--- src/rtl/awg_pkg.sv ---
// Shared types and limits for the AWG front-panel controller.
// Wave codes 0..4 follow the generator's case decode; 3'd7 is its OFF code.
package awg_pkg;

  typedef enum logic [1:0] {
    MENU_WAVE  = 2'd0,
    MENU_FREQ  = 2'd1,
    MENU_AMP   = 2'd2,
    MENU_PHASE = 2'd3
  } menu_e;

  localparam logic [2:0] WAVE_MAX  = 3'd4;
  localparam logic [3:0] FREQ_MIN  = 4'd1;
  localparam logic [3:0] FREQ_MAX  = 4'd6;
  localparam logic [3:0] AMP_MAX   = 4'd15;
  localparam logic [2:0] PHASE_MAX = 3'd7;
  localparam logic [2:0] STATE_OFF = 3'd7;

  function automatic menu_e next_menu(input menu_e cur);
    return menu_e'(cur + 2'd1);
  endfunction

endpackage

--- src/rtl/key_debounce.sv ---
// Single push-button debouncer: 2-FF synchroniser, stability counter and a
// one-cycle press pulse that is only armed once the key has settled released.
module key_debounce #(
  parameter int DEB_CYCLES = 1_000_000
) (
  input  logic clk,
  input  logic rst_n,
  input  logic key_n,
  output logic level,
  output logic press
);

  localparam int             CW       = (DEB_CYCLES > 1) ? $clog2(DEB_CYCLES) : 1;
  localparam logic [CW-1:0] CNT_LAST = CW'(DEB_CYCLES - 1);
  localparam logic [CW-1:0] CNT_ONE  = CW'(1);

  logic          sync1_r;
  logic          sync2_r;
  logic          prev_r;
  logic          level_r;
  logic          armed_r;
  logic [CW-1:0] cnt_r;
  logic          stable_s;

  // A level is accepted only after the synced sample has held for the full window.
  assign stable_s = (sync2_r == prev_r) && (cnt_r == CNT_LAST);

  // Synchroniser, stability counter, accepted level and press arming.
  always_ff @(posedge clk or negedge rst_n) begin
    if (!rst_n) begin
      sync1_r <= 1'b0;
      sync2_r <= 1'b0;
      prev_r  <= 1'b0;
      cnt_r   <= '0;
      level_r <= 1'b0;
      armed_r <= 1'b0;
    end else begin
      sync1_r <= ~key_n;
      sync2_r <= sync1_r;
      prev_r  <= sync2_r;
      if (sync2_r != prev_r) begin
        cnt_r <= '0;
      end else if (cnt_r != CNT_LAST) begin
        cnt_r <= cnt_r + CNT_ONE;
      end else begin
        cnt_r <= cnt_r;
      end
      if (stable_s) begin
        level_r <= sync2_r;
        armed_r <= armed_r | ~sync2_r;
      end else begin
        level_r <= level_r;
        armed_r <= armed_r;
      end
    end
  end

  // Key held through reset stays disarmed until it has settled released once.
  assign press = stable_s & sync2_r & ~level_r & armed_r;
  assign level = level_r;

endmodule

--- src/rtl/awg_ctrl.sv ---
// Front-panel controller: four debounced keys drive a menu FSM that edits the
// wave/frequency/amplitude/phase settings feeding the waveform generator.
module awg_ctrl
  import awg_pkg::*;
#(
  parameter int         DEB_CYCLES = 1_000_000,
  parameter logic [3:0] AMP_RST    = 4'd8
) (
  input  logic        clk,
  input  logic        rst_n,
  input  logic        key_mode_n,
  input  logic        key_up_n,
  input  logic        key_down_n,
  input  logic        key_run_n,
  output logic [2:0]  state,
  output logic [11:0] state_freq,
  output logic [3:0]  state_amp,
  output logic [7:0]  state_phase,
  output logic [1:0]  menu_sel,
  output logic        running
);

  logic [3:0] key_level_unused_s;
  logic       p_mode_s, p_up_s, p_down_s, p_run_s;
  logic       edit_up_s, edit_dn_s;

  menu_e      menu_r,  menu_nxt_s;
  logic [2:0] wave_r,  wave_nxt_s;
  logic [3:0] freq_r,  freq_nxt_s;
  logic [3:0] amp_r,   amp_nxt_s;
  logic [2:0] phase_r, phase_nxt_s;
  logic       run_r,   run_nxt_s;
  logic [2:0] state_r;

  key_debounce #(.DEB_CYCLES(DEB_CYCLES)) u_deb_mode (
    .clk(clk), .rst_n(rst_n), .key_n(key_mode_n), .level(key_level_unused_s[0]), .press(p_mode_s));
  key_debounce #(.DEB_CYCLES(DEB_CYCLES)) u_deb_up (
    .clk(clk), .rst_n(rst_n), .key_n(key_up_n),   .level(key_level_unused_s[1]), .press(p_up_s));
  key_debounce #(.DEB_CYCLES(DEB_CYCLES)) u_deb_down (
    .clk(clk), .rst_n(rst_n), .key_n(key_down_n), .level(key_level_unused_s[2]), .press(p_down_s));
  key_debounce #(.DEB_CYCLES(DEB_CYCLES)) u_deb_run (
    .clk(clk), .rst_n(rst_n), .key_n(key_run_n),  .level(key_level_unused_s[3]), .press(p_run_s));

  // Edits cancel each other and yield to a menu move so they never hit the new field.
  assign edit_up_s = p_up_s & ~p_down_s & ~p_mode_s;
  assign edit_dn_s = p_down_s & ~p_up_s & ~p_mode_s;

  // Next-state for menu, settings and run flag.
  always_comb begin
    menu_nxt_s  = menu_r;
    wave_nxt_s  = wave_r;
    freq_nxt_s  = freq_r;
    amp_nxt_s   = amp_r;
    phase_nxt_s = phase_r;
    if (p_run_s) begin
      run_nxt_s = ~run_r;
    end else begin
      run_nxt_s = run_r;
    end
    if (p_mode_s) begin
      menu_nxt_s = next_menu(menu_r);
    end else if (edit_up_s || edit_dn_s) begin
      case (menu_r)
        MENU_WAVE: begin
          if (edit_up_s) begin
            wave_nxt_s = (wave_r >= WAVE_MAX) ? 3'd0 : wave_r + 3'd1;
          end else begin
            wave_nxt_s = (wave_r == 3'd0 || wave_r > WAVE_MAX) ? WAVE_MAX : wave_r - 3'd1;
          end
        end
        MENU_FREQ: begin
          if (edit_up_s) begin
            freq_nxt_s = (freq_r >= FREQ_MAX) ? FREQ_MAX : freq_r + 4'd1;
          end else begin
            freq_nxt_s = (freq_r <= FREQ_MIN) ? FREQ_MIN : freq_r - 4'd1;
          end
        end
        MENU_AMP: begin
          if (edit_up_s) begin
            amp_nxt_s = (amp_r == AMP_MAX) ? AMP_MAX : amp_r + 4'd1;
          end else begin
            amp_nxt_s = (amp_r == 4'd0) ? 4'd0 : amp_r - 4'd1;
          end
        end
        MENU_PHASE: begin
          if (edit_up_s) begin
            phase_nxt_s = (phase_r == PHASE_MAX) ? 3'd0 : phase_r + 3'd1;
          end else begin
            phase_nxt_s = (phase_r == 3'd0) ? PHASE_MAX : phase_r - 3'd1;
          end
        end
        default: begin
          menu_nxt_s = MENU_WAVE;
        end
      endcase
    end else begin
      menu_nxt_s = menu_r;
    end
  end

  // Setting and output registers; state carries the OFF code while stopped.
  always_ff @(posedge clk or negedge rst_n) begin
    if (!rst_n) begin
      menu_r  <= MENU_WAVE;
      wave_r  <= 3'd0;
      freq_r  <= FREQ_MIN;
      amp_r   <= AMP_RST;
      phase_r <= 3'd0;
      run_r   <= 1'b0;
      state_r <= STATE_OFF;
    end else begin
      menu_r  <= menu_nxt_s;
      wave_r  <= wave_nxt_s;
      freq_r  <= freq_nxt_s;
      amp_r   <= amp_nxt_s;
      phase_r <= phase_nxt_s;
      run_r   <= run_nxt_s;
      state_r <= run_nxt_s ? wave_nxt_s : STATE_OFF;
    end
  end

  assign state       = state_r;
  assign state_freq  = {8'd0, freq_r};
  assign state_amp   = amp_r;
  assign state_phase = {5'd0, phase_r};
  assign menu_sel    = menu_r;
  assign running     = run_r;

endmodule

--- config.mk ---
export PLATFORM = asap7
export DESIGN_NAME = awg_ctrl
export DESIGN_NICKNAME = d
export VERILOG_FILES = /design/src/rtl/awg_pkg.sv /design/src/rtl/key_debounce.sv /design/src/rtl/awg_ctrl.sv
export SDC_FILE = /design/constraint.sdc
export NUM_CORES = 1
export LEC_CHECK = 0
export ABC_CLOCK_PERIOD_IN_PS = 670
export BUFFER_PORTS_ARGS = -buffer_cell BUFx2_ASAP7_75t_R
export CAP_MARGIN = 40
export CORE_MARGIN = 3
export CORE_UTILIZATION = 32
export CORNER = BC
export CTS_BUF_LIST = BUFx8_ASAP7_75t_R BUFx16f_ASAP7_75t_R
export DETAILED_ROUTE_END_ITERATION = 12
export PLACE_DENSITY_LB_ADDON = 0.12
export SYNTH_ARGS = -nofsm -noshare
export SYNTH_HDL_FRONTEND = slang
export SYNTH_HIERARCHICAL = 1
export SYNTH_MINIMUM_KEEP_SIZE = 0
export SYNTH_SLANG_ARGS = --single-unit
--- constraint.sdc ---
# times in ps, capacitances in fF
create_clock -name clk -period 670 [get_ports clk]
set_input_delay 100.5 -clock clk [delete_from_list [all_inputs] [get_ports clk]]
set_output_delay 100.5 -clock clk [all_outputs]
set_load 3 [all_outputs]
-- Yosys cells after proc, flatten, opt, wreduce, memory -nomap -nowiden
Cells that the tools add are included.
- register bits after elaboration: 120
- bits of input ports: 6
- output and inout bits: 30
- word-level logic and storage cells: 147
- add/sub/neg operators: 13
- $lt $le $gt $ge: 4
- equal/unequal tests: 21
- mux-type cells: 25
- bitwise gates (word level): 36
- reduce and logical (&&, ||, !) cells: 17
- operators with widths (operator ; count):
    $mux W20 ; 8
    $add A20 B1 Y20 const B ; 4
    $eq A20 B20 Y1 const B ; 4
    $ne A20 B20 Y1 const B ; 4
    $mux W3 ; 10
    $mux W4 ; 6
    $and A1 B1 Y1 ; 16
    $not A1 Y1 ; 16
    $reduce_and A3 Y1 ; 3
    $add A4 B1 Y4 const B ; 2
    $reduce_bool A2 Y1 ; 4
    $sub A4 B1 Y4 const B ; 2
    $add A3 B1 Y3 const B ; 2
    $logic_not A3 Y1 ; 2
    $sub A3 B1 Y3 const B ; 2
    $eq A1 B1 Y1 ; 4
    $eq A2 B2 Y1 const B ; 2
    $eq A4 B4 Y1 const B ; 1
    $ge A4 B3 Y1 const B ; 1
    $le A4 B1 Y1 const B ; 1
    $logic_and A1 B1 Y1 ; 4
    $logic_not A4 Y1 ; 1
    $ne A1 B1 Y1 ; 4
    $or A1 B1 Y1 ; 4
    8 further kinds ; 9

-- Logic depth before layout (Yosys ltp)
Gate-level depths: netlist (run 1).
- depth in word-level cells: 13
- depth in mapped cells: 14
- gate-level depth less buffers: 10

-- Cells and area by module
The synthesis (run 1) kept the hierarchy.
- modules (own cells, without submodules) (module ; times used ; cells an instance ; area an instance (um2) ; sequential area each (um2)):
    key_debounce ; 4 ; 109 ; 17.336 ; 9.477
    awg_ctrl ; 1 ; 159 ; 20.762 ; 7.582

-- Least setup slack after synthesis (run 1)
No wires, ideal clock.
- path type: reg2reg
- start: reg u_deb_down.cnt_r[0]
- end: reg freq_r[0]
- setup time: 14.8 ps
- data arrival time: 335.0 ps
- required time: 655.2 ps
- slack: 320.2 ps
- cell stages (with the launch flop): 15
- path buffers: 4
- period minus slack after synthesis: 349.8 ps
- cell sequence: DFFASRHQNx1 -> OR5x1 -> OR2x2 -> INVx1 -> AND4x1 -> BUFx2 -> BUFx2 -> AND4x1 -> BUFx6f -> XOR2x1 -> AND4x2 -> BUFx6f -> AO32x1 -> AO21x1 -> AO221x2
- longest elaborated chain between the ends: 10
- elaborated cells between the ends (all ways): 13
- those cells by class: 1 x eq/ne; 1 x mux; 8 x bitwise; 3 x reduce/logical
- ends and longest elaborated chain (element ; RTL line ; source):
    from (decl) ; key_debounce.sv:22 ; logic [CW-1:0] cnt_r;
    from (signal assigned) ; key_debounce.sv:44 ; cnt_r <= cnt_r + CNT_ONE;
    from (signal assigned) ; key_debounce.sv:46 ; cnt_r <= cnt_r;
    $eq A20 B20 Y1 * ; key_debounce.sv:26 ; assign stable_s = (sync2_r == prev_r) && (cnt_r == CNT_LAST);
    $logic_and A1 B1 Y1 * ; key_debounce.sv:26 ;
    $and A1 B1 Y1 * (3 in a row) ; key_debounce.sv:59 ; assign press = stable_s & sync2_r & ~level_r & armed_r;
    net p_down_s ; awg_ctrl.sv:24 ; logic p_mode_s, p_up_s, p_down_s, p_run_s;
    $not A1 Y1 ; awg_ctrl.sv:45 ; assign edit_up_s = p_up_s & ~p_down_s & ~p_mode_s;
    $and A1 B1 Y1 (2 in a row) ; awg_ctrl.sv:45 ;
    $logic_or A1 B1 Y1 ; awg_ctrl.sv:62 ; end else if (edit_up_s || edit_dn_s) begin
    $reduce_and A3 Y1 (no line) ; n/a ;
    to (signal assigned) ; awg_ctrl.sv:114 ; freq_r <= freq_nxt_s;
    to (decl) ; awg_ctrl.sv:29 ; logic [3:0] freq_r, freq_nxt_s;
The timed path passes the listed nets; every way through them passes the cells marked *.
A chain may end at the register's enable or synchronous reset.

-- Worst setup path after layout (run 1)
- start: reg u_deb_up.sync2_r
- end: reg freq_r[0]
- longest elaborated chain between the ends: 10
- elaborated cells between the ends (all ways): 13
- those cells by class: 1 x eq/ne; 1 x mux; 8 x bitwise; 3 x reduce/logical
- ends and longest elaborated chain (element ; RTL line ; source):
    from (decl) ; key_debounce.sv:18 ; logic sync2_r;
    from (signal assigned) ; key_debounce.sv:39 ; sync2_r <= sync1_r;
    $eq A1 B1 Y1 ; key_debounce.sv:26 ;
    $logic_and A1 B1 Y1 ; key_debounce.sv:26 ;
    $and A1 B1 Y1 * (3 in a row) ; key_debounce.sv:59 ;
    net p_up_s ; awg_ctrl.sv:24 ;
    $not A1 Y1 ; awg_ctrl.sv:46 ; assign edit_dn_s = p_down_s & ~p_up_s & ~p_mode_s;
    $and A1 B1 Y1 (2 in a row) ; awg_ctrl.sv:46 ;
    $logic_or A1 B1 Y1 ; awg_ctrl.sv:62 ;
    $reduce_and A3 Y1 (no line) ; n/a ;
Marked as above.

==> results.md, run 1 <==
- Fin util: 37.8%
- Root Driver: BUFx8
- Boundary Pins: 36
- Post-cts sizing count: 0
- Hold path depth: 1
- Largest family of logic cells by synthesized area: simple AND/OR/NAND/NOR gates
- CP startpoint kind: flip-flop
- Final min period: 381 ps
- Wire length per cell: 1.84 um
- Buffers on Ports: 22
- Share of cells above drive strength 1: 21.8%
- Crit Path Class: reg2reg
- #FFs+latches synth: 120
- Adder-cell share of the synthesized area: 0%
- YS warnings: 36
- Worst r2r src: u_deb_up/sync2_r
- Unique masters post-synth: 39
- Ys flop type: DFFASRHQNx1
- Post-Syn Area: 90.1 um2
- Maxcap violations: 0
- Drc violations: 0
- Seq/Total Area, Yosys: 50.5%
- CTS tree: done
- Cells on worst reg2reg path: 9
- Crit path DAT: 422 ps
- Xor-xnor portion of the synthesized cell area: 4.72%
- Syn Area/Cell: 0.151 um2
- Clock H-tree levels: 4
- Final GP Congestion: 0.534
- Non-filler instance count after layout: 860
- Worst Max-Slew Pin Slew: 134 ps
- M2 GRT Util: 9.24%
- Starting Density: 32.7%
- Hold_sp: u_deb_up/sync1_r
- Placed cell areas: 97.6 um2
- GRT M3 Usage: 6.75%
- DR iter-0 viols: 161
- RR Endpoint: freq_r[0]
- Critical Path Sink Type: flip-flop
- CP max FO: 21
- Setup TNS: 0 ps
- Vias in the first global route: 5,127
- Simple-Gate Fraction of Synth Area: 26.3%
- Area fraction in compound gates after synthesis: 11.2%
- Crit path to: freq_r[0]
- R2R setup slack: 289 ps
- Largest net degree at the start of global routing: 47
- Setup bufs post-CTS: 0
- Slew headroom: 58.1%
- Total GRT Usage: 3.77%
- Number of buffers created by CTS: 17
- Post-synth ARST share: 100%
- Synth cell count leaders: DFFASRHQNx1 (120), INVx1 (59), AND3x1 (56)
- Slew Viols, Final: 0
- First-pass GRT wire length: 2.58 mm
- Unrepaired setup endpoints after global routing: false
- Aggregate global routing overflow: 0
- Die area: 519 um2
- TritonRoute pass-1 iters: 4
- Run status: finished, final reports clean
- DRT antenna net count: 0
- Synth area leaders: DFFASRHQNx1 (50%), AND3x1 (5.4%), NAND2x1 (4.6%), OAI21x1 (4.3%), OR3x1 (4.1%)
- Worst-path clk slew: 9 ps
- Setup violators final: 0
- Worst path required time: 711 ps
- Layer with the highest usage: M2
- Hold WC Path Type: reg2reg
- Die width: 22.8 um
- Leak: 49.9 nW
- F_max: 2620 MHz
- Clk_skew: 5.32 ps
- Hold Fails Final Rpt: 0
- Clk Latency, worst-skew pair: 59 ps
- Pre-CTS setup slack: 295 ps
- P per Cell Area: 5640 nW/um2
- Total wire length: 1.58 mm
- PnR worst setup slack: 289 ps
- Peak supply drop: 2640 uV
- Share of the synthesized area in the top cell type: 50.5%
- Post-synth top area cell: DFFASRHQNx1
- Post-Syn Instances: 595
- Hold-fix buffers at CTS: 0
- GRT M4 Usage: 1.36%
- Final Cell Area: 104 um2
- Maximum clock insertion buffer count: 2
- Hpwl dp: 1.12 mm
- CP Launch Point: u_deb_up/sync2_r
- Final cycle utilization of the critical path: 56.9%
- Cell row count: 61
- Vias: 5,678
- Vias/cell: 6.60
- Top-count cell post-synth: DFFASRHQNx1
- Post-layout nets: 731
- Core area: 276 um2
- Die H: 22.8 um
- Area delta synth->final: 15.6%
- Placed Cells incl. Taps: 828
- Diodes inserted: 0
- Clock sink count: 120
-- cell families (layout without fill, tap and decap cells) --
kind of cell,count (synthesis),after routing
AOI/OAI and AO/OA,90,90
xor gates and xnor gates,26,26
buffers and inverters,100,116
DFF,120,120
other,6,133
and+or+nand+nor,253,253
-- where the power goes --
part / switching, mW / internal (mW)
logic: 0.0228 / 0.00863
registers: 0.00624 / 0.166
clock network: 0.144 / 0.239
total: 0.173 / 0.414
-- worst max-delay path: stages (launching register included) --
cell	delay [ps]
DFFASRHQNx1	50
XNOR2x2	44
AND4x1	26
AND4x1	58
AND4x1	60
XOR2x1	28
AND4x2	38
AO32x1	20
AO21x1	12
AO221x2	20
-- registers in the layout, summed over array words and instances, names as in the netlist, 2 cells and up --
name and flops:
freq_r 4, menu_sel 2, phase_r 3, state 3, state_amp 4, u_deb_down/cnt_r 20, u_deb_mode/cnt_r 20, u_deb_run/cnt_r 20
u_deb_up/cnt_r 20, wave_r 3
-- how the worst min path moves through the flow --
stage,endpoint,slack [ps]
after CTS,u_deb_mode/sync2_r,32
after detailed placement,u_deb_run/sync2_r,32
after global routing,u_deb_up/sync2_r,31
final,u_deb_up/sync2_r,31
after global placement,u_deb_run/sync2_r,31
after floorplan,u_deb_down/sync2_r,31
-- layer usage --
layer	routed length [um]	vias to the layer above	part of all wire (%)
M5	32	0	2.0
M1	-	2145	-
M4	108	28	6.8
M6	0	0	0
M2	707	3287	45
M3	733	218	46
M7	0	-	0
-- placed cells by master (no fill, tap or decap), types with 18 or more instances in the layout --
cell / n
OR2x2: 31
INVx1: 60
TIEHIx1: 120
BUFx2: 21
NAND2x1: 47
DFFASRHQNx1: 120
AND3x1: 56
OR3x1: 42
OAI21x1: 33
AO21x1: 18
-- per-stage QoR --
step | power, mW | hold slack [ps]
after floorplan | 0.201 | 30.8
after global placement | 0.206 | 31.2
after detailed placement | 0.207 | 31.7
after CTS | 0.594 | 31.6
after global routing | 0.607 | 31.3
final | 0.587 | 30.7
-- final cells by class --
cell class                      count  area [um2]
Clock buffer                       17        5.31
Clock inverter                     15        1.22
Fill cell                        1358         172
Inverter                           60        2.67
Multi-Input combinational cell    369        38.1
Sequential cell                   120        45.5
Tap cell                          122        3.56
Tie cell                          133        5.82
Timing Repair Buffer               24        2.03
No activity file was read; power rests on OpenSTA's default activity.
==> inputs of run 2 (changes only) <==
Settings changed: ABC_CLOCK_PERIOD_IN_PS 670 to 330.
Clock period 670 ps to 330 ps, I/O delays scaled along.
==> run 2 against run 1 <==
Effect of this change:
- worst hold slack worse by 30 ps
- combinational power up 130%
- final cell count up 1.9%
- core utilization increased by 0.66 points
- die area did not move
- wire length grew 0.51%
- critical path depth up 1
- via count rose by 1.5%
- clock skew fell by 0.61 ps
- critical path type unchanged
- critical endpoint is now phase_r[2]
- largest cell class unchanged
- highest routed layer unchanged
==> results.md, run 2 (synthesized netlist as in run 1, its figures left out) <==
- Placed cell areas: 98.5 um2
- Clk_skew: 4.72 ps
- GRT M3 Usage: 7.69%
- Die area: 519 um2
- Hpwl dp: 1.12 mm
- Setup violators final: 0
- CP startpoint kind: flip-flop
- Wire length per cell: 1.82 um
- Crit path DAT: 359 ps
- Starting Density: 32.7%
- Root Driver: BUFx8
- Maximum clock insertion buffer count: 2
- Core area: 276 um2
- Layer with the highest usage: M2
- Die width: 22.8 um
- Worst Max-Slew Pin Slew: 110 ps
- P per Cell Area: 11,500 nW/um2
- Final Cell Area: 106 um2
- Area delta synth->final: 17.6%
- CP max FO: 9
- Filler cell count: 1,342
- Crit Path Class: reg2reg
- Post-cts sizing count: 0
- F_max: 3160 MHz
- Clock sink count: 120
- Largest net degree at the start of global routing: 67
- Run status: finished, final reports clean
- Worst-path clk slew: 10 ps
- CTS tree: done
- First-pass GRT wire length: 2.62 mm
- Die H: 22.8 um
- Placed Cells incl. Taps: 840
- Clk Latency, worst-skew pair: 59 ps
- Final cycle utilization of the critical path: 96.0%
- Pre-CTS setup slack: 16.0 ps
- Maxcap violations: 0
- Slew Viols, Final: 0
- GRT M4 Usage: 1.47%
- Leak: 51.2 nW
- Most frequent cells in the layout: DFFASRHQNx1 (120), TIEHIx1 (120), INVx1 (59), AND3x1 (56), NAND2x1 (47)
- DRT antenna net count: 0
- Aggregate global routing overflow: 0
- RR Endpoint: phase_r[2]
- Drc violations: 0
- Vias/cell: 6.58
- TritonRoute pass-1 iters: 2
- M2 GRT Util: 8.35%
- Share of cells above drive strength 1: 23.7%
- Worst path required time: 373 ps
- Vias in the first global route: 5,350
- Peak supply drop: 5720 uV
- Boundary Pins: 36
- Diodes inserted: 0
- Cells on worst reg2reg path: 10
- R2R setup slack: 13 ps
- Critical Path Sink Type: flip-flop
- Post-layout nets: 747
- Vias: 5,762
- Non-filler instance count after layout: 876
- Hold WC Path Type: in2async
- Cell row count: 61
- Total GRT Usage: 3.78%
- Hold Fails Final Rpt: 0
- Total wire length: 1.59 mm
- PnR worst setup slack: 13.2 ps
- Fin util: 38.4%
- Final min period: 317 ps
- Clock H-tree levels: 4
- Worst r2r src: u_deb_mode/cnt_r[4]
- Final GP Congestion: 0.538
- Buffers on Ports: 22
- Number of buffers created by CTS: 17
- Setup TNS: 0 ps
- DR iter-0 viols: 146
- Unrepaired setup endpoints after global routing: false
- Slew headroom: 65.5%
## run 2: changes by cell type in the layout (fill, tap and decap cells not counted), moves of 2 or more
cell,before,now
INVx3,4,1
BUFx3,2,14
BUFx2,21,25
INVx5,5,8
CKINVDCx6p67,0,2
INVx4,4,2
## run 2: metal layers
layer / share of wire (%) / up-vias / wire length, um
M1: - / 2174 / -
M4: 6.0 / 40 / 95
M5: 2.1 / 0 / 33
M3: 52 / 187 / 825
M6: 0 / 0 / 0
M2: 40 / 3361 / 634
M7: 0 / - / 0
## run 2: critical path, cell delays in order, from the launching register on
cell and delay, ps:
DFFASRHQNx1 48, OR5x1 42, OR2x2 23, INVx1 7, AND4x1 23, AND4x1 46
NOR2x2 22, AND2x2 28, OR3x1 23, AO21x1 16, XNOR2x2 20
## run 2: worst max path at each step
stage / from / endpoint / slack (ps) / cells past startpoint
2_1_floorplan: u_deb_down/cnt_r[1] / freq_r[0] / -5 / 14
3_3_place_gp: u_deb_mode/cnt_r[4] / phase_r[2] / 19 / 10
3_5_place_dp: u_deb_mode/cnt_r[4] / phase_r[2] / 16 / 10
4_1_cts: u_deb_mode/cnt_r[4] / phase_r[2] / 11 / 10
5_1_grt: u_deb_mode/cnt_r[4] / phase_r[2] / 1 / 10
6_report: u_deb_mode/cnt_r[4] / phase_r[2] / 13 / 10
## run 2: report_power, final
group	internal [mW]	total, mW	switching [mW]	leakage [nW]
sequential	0.337	0.348	0.0106	12.3
combinational	0.0216	0.0712	0.0495	32.4
clock	0.492	0.804	0.312	6.47
total	0.851	1.22	0.372	51.2
## run 2: layout make-up
| class | count | area (um2) | area share, % |
|---|---|---|---|
| clock buffer | 17 | 5.31 | 5.01 |
| clock inverter | 15 | 1.85 | 1.75 |
| inverter | 60 | 2.67 | 2.52 |
| multi-input combinational | 369 | 38.1 | 35.9 |
| sequential | 120 | 45.5 | 42.9 |
| tap | 122 | 3.56 | 3.36 |
| tie | 133 | 5.82 | 5.49 |
| timing repair buffer | 40 | 3.19 | 3.01 |
## run 2: stage by stage
stage	power, mW	hold WS (ps)
after floorplan	0.408	23.7
final	1.22	0.877
after global routing	1.26	0.781
after detailed placement	0.424	31.2
after global placement	0.424	31.0
after CTS	1.23	2.46
## run 2: repair_timing
| item | 4_1_cts | 5_1_grt |
|---|---|---|
| endpoints found under the hold margin | 4 | 0 |
| setup buffers | 0 | 0 |
| hold buffers | 4 | 0 |
==> inputs of run 3 (changes only) <==
Settings changed: ABC_AREA set to 1.
==> run 3 against run 2 <==
Effect of this change:
- die area rose by 22%
- via count rose by 21%
- combinational power rose by 60%
- largest cell class is now multi-input gates
- largest power group unchanged
==> results.md, run 3 <==
- Area delta synth->final: 13.4%
- Maxcap violations: 0
- Die width: 25.2 um
- Fin util: 36.9%
- Worst Max-Slew Pin Slew: 135 ps
- Aggregate global routing overflow: 0
- Core area: 362 um2
- Number of buffers created by CTS: 17
- Power, Total: 1.25 mW
- Non-filler instance count after layout: 1,157
- Diodes inserted: 0
- CP startpoint kind: flip-flop
- Vias/cell: 6.01
- Final GP Congestion: 0.540
- Clk Latency, worst-skew pair: 60 ps
- P per Cell Area: 9370 nW/um2
- Crit Path Class: reg2reg
- DRT antenna net count: 0
- CP max FO: 10
- Area of the multi-input gates: 63.7 um2
- Maximum clock insertion buffer count: 2
- Critical Path Sink Type: flip-flop
- Top-count cell post-synth: NOR2x1
- Synth area leaders: DFFASRHQNx1 (39%), NOR2x1 (11%), OAI21x1 (7.1%), NAND2x1 (5.5%), INVx1 (4.3%)
- DR iter-0 viols: 89
- Buffers on Ports: 22
- Share of the synthesized area in the top cell type: 38.6%
- Clock sink count: 120
- Filler cell count: 1,854
- TritonRoute pass-1 iters: 2
- Seq/Total Area, Yosys: 38.6%
- Largest net degree at the start of global routing: 55
- Post-synth top area cell: DFFASRHQNx1
- Boundary Pins: 36
- Leak: 63.9 nW
- Placed Cells incl. Taps: 1,120
- Peak supply drop: 5320 uV
- Clk_skew: 5.70 ps
- F_max: 3560 MHz
- Setup violators final: 0
- Wire length per cell: 1.82 um
- Worst-path clk slew: 9 ps
- Run status: finished, final reports clean
- Total wire length: 2.11 mm
- Syn Area/Cell: 0.137 um2
- Unrepaired setup endpoints after global routing: false
- Final min period: 281 ps
- Post-Syn Instances: 861
- Synth cell count leaders: NOR2x1 (153), DFFASRHQNx1 (120), INVx1 (115)
- Starting Density: 32.6%
- CTS tree: done
- Slew headroom: 57.9%
- Ys flop type: DFFASRHQNx1
- Most frequent cells in the layout: NOR2x1 (153), DFFASRHQNx1 (120), TIEHIx1 (120), INVx1 (116), NAND2x1 (74)
- Die area: 635 um2
- First-pass GRT wire length: 3.42 mm
- YS warnings: 36
- Cells on worst reg2reg path: 10
- Setup TNS: 0 ps
- Vias in the first global route: 6,483
- Unique masters post-synth: 32
- Drc violations: 0
- Post-layout nets: 1,012
- Post-synth ARST share: 100%
- Hpwl dp: 1.61 mm
- Hold Fails Final Rpt: 0
- #FFs+latches synth: 120
- Most common cell after layout, fill and taps aside: NOR2x1
- Worst path required time: 373 ps
- Cell row count: 70
- Hold WC Path Type: in2async
- Final cycle utilization of the critical path: 85.2%
- FF+latch area: 45.5 um2
- Share of cells above drive strength 1: 21.7%
- Total GRT Usage: 4.16%
- Post-Syn Area: 118 um2
- Slew Viols, Final: 0
- Crit path DAT: 324 ps
- Die H: 25.2 um
- Clock H-tree levels: 4
- Vias: 6,950
- Root Driver: BUFx8
==> run 3: routing by layer <==
layer / track usage [%] / routed length [um] / vias to the layer above
M1: - / - / 2800
M2: 10.4 / 1010 / 3951
M3: 7.59 / 967 / 162
M4: 1.33 / 92 / 37
M5: 0.993 / 36 / 0
M6: 0 / 0 / 0
M7: 0 / 0 / -
==> run 3: through the flow <==
stage	hold WS (ps)	cell area [um2]	worst slack, ps
global route	1.53	134	38.4
CTS	0.480	134	49.8
finish	3.51	134	49.0
floorplan	23.7	123	79.8
global placement	31.2	127	57.3
detailed placement	31.1	127	54.7
==> run 3: worst max-delay path, cell delays in order, from the launching register on <==
cell and delay (ps):
DFFASRHQNx1 52, NOR2x2 21, NAND2x2 17, NOR3x1 19, AND4x1 54, INVx4 22, NAND2x2 30, NAND2x1 11
NAND2x1 13, OAI21x1 8, NAND2x1 10
==> run 3: cell type report <==
type / instances / share of cell area [%]
multi-input cells: 576 / 47.6
flip-flops and latches: 120 / 34.0
tie cells: 133 / 4.35
inverters: 126 / 4.29
clock buffers: 18 / 4.10
well taps: 140 / 3.05
repair buffers: 32 / 1.83
clock inverters: 12 / 0.731
==> run 3: where the power goes <==
group / internal (mW) / switching, mW / total (mW)
registers: 0.340 / 0.0148 / 0.355
clock network: 0.495 / 0.289 / 0.784
logic: 0.0384 / 0.0753 / 0.114
total: 0.874 / 0.379 / 1.25
==> run 3: what timing repair did <==
item,CTS,global route
resized for setup,0,0
setup buffers,0,0
endpoints found under the hold margin,20,2
hold buffers,5,2
==> run 3: final timing paths <==
check	slack, ps	end	start
min in group clk	5	u_deb_up/sync1_r	key_up_n
max in group asynchronous	232	u_deb_mode/cnt_r[8]	rst_n
max reg2reg	49	phase_r[2]	u_deb_mode/cnt_r[0]
min reg2reg	31	u_deb_run/sync2_r	u_deb_run/sync1_r
min	4	u_deb_up/cnt_r[13]	rst_n
max	49	phase_r[2]	u_deb_mode/cnt_r[0]
==> run 3: kinds of logic (layout without fill, tap and decap cells) <==
| kind of cell | count (synthesis) | count (layout) | share of synthesized area [%] |
|---|---|---|---|
| simple gates | 393 | 393 | 34.6 |
| buf+inv | 159 | 188 | 7.23 |
| compound gates | 137 | 137 | 13.1 |
| flops | 120 | 120 | 38.6 |
| xor+xnor | 46 | 46 | 6.28 |
| other cells | 6 | 133 | 0.223 |
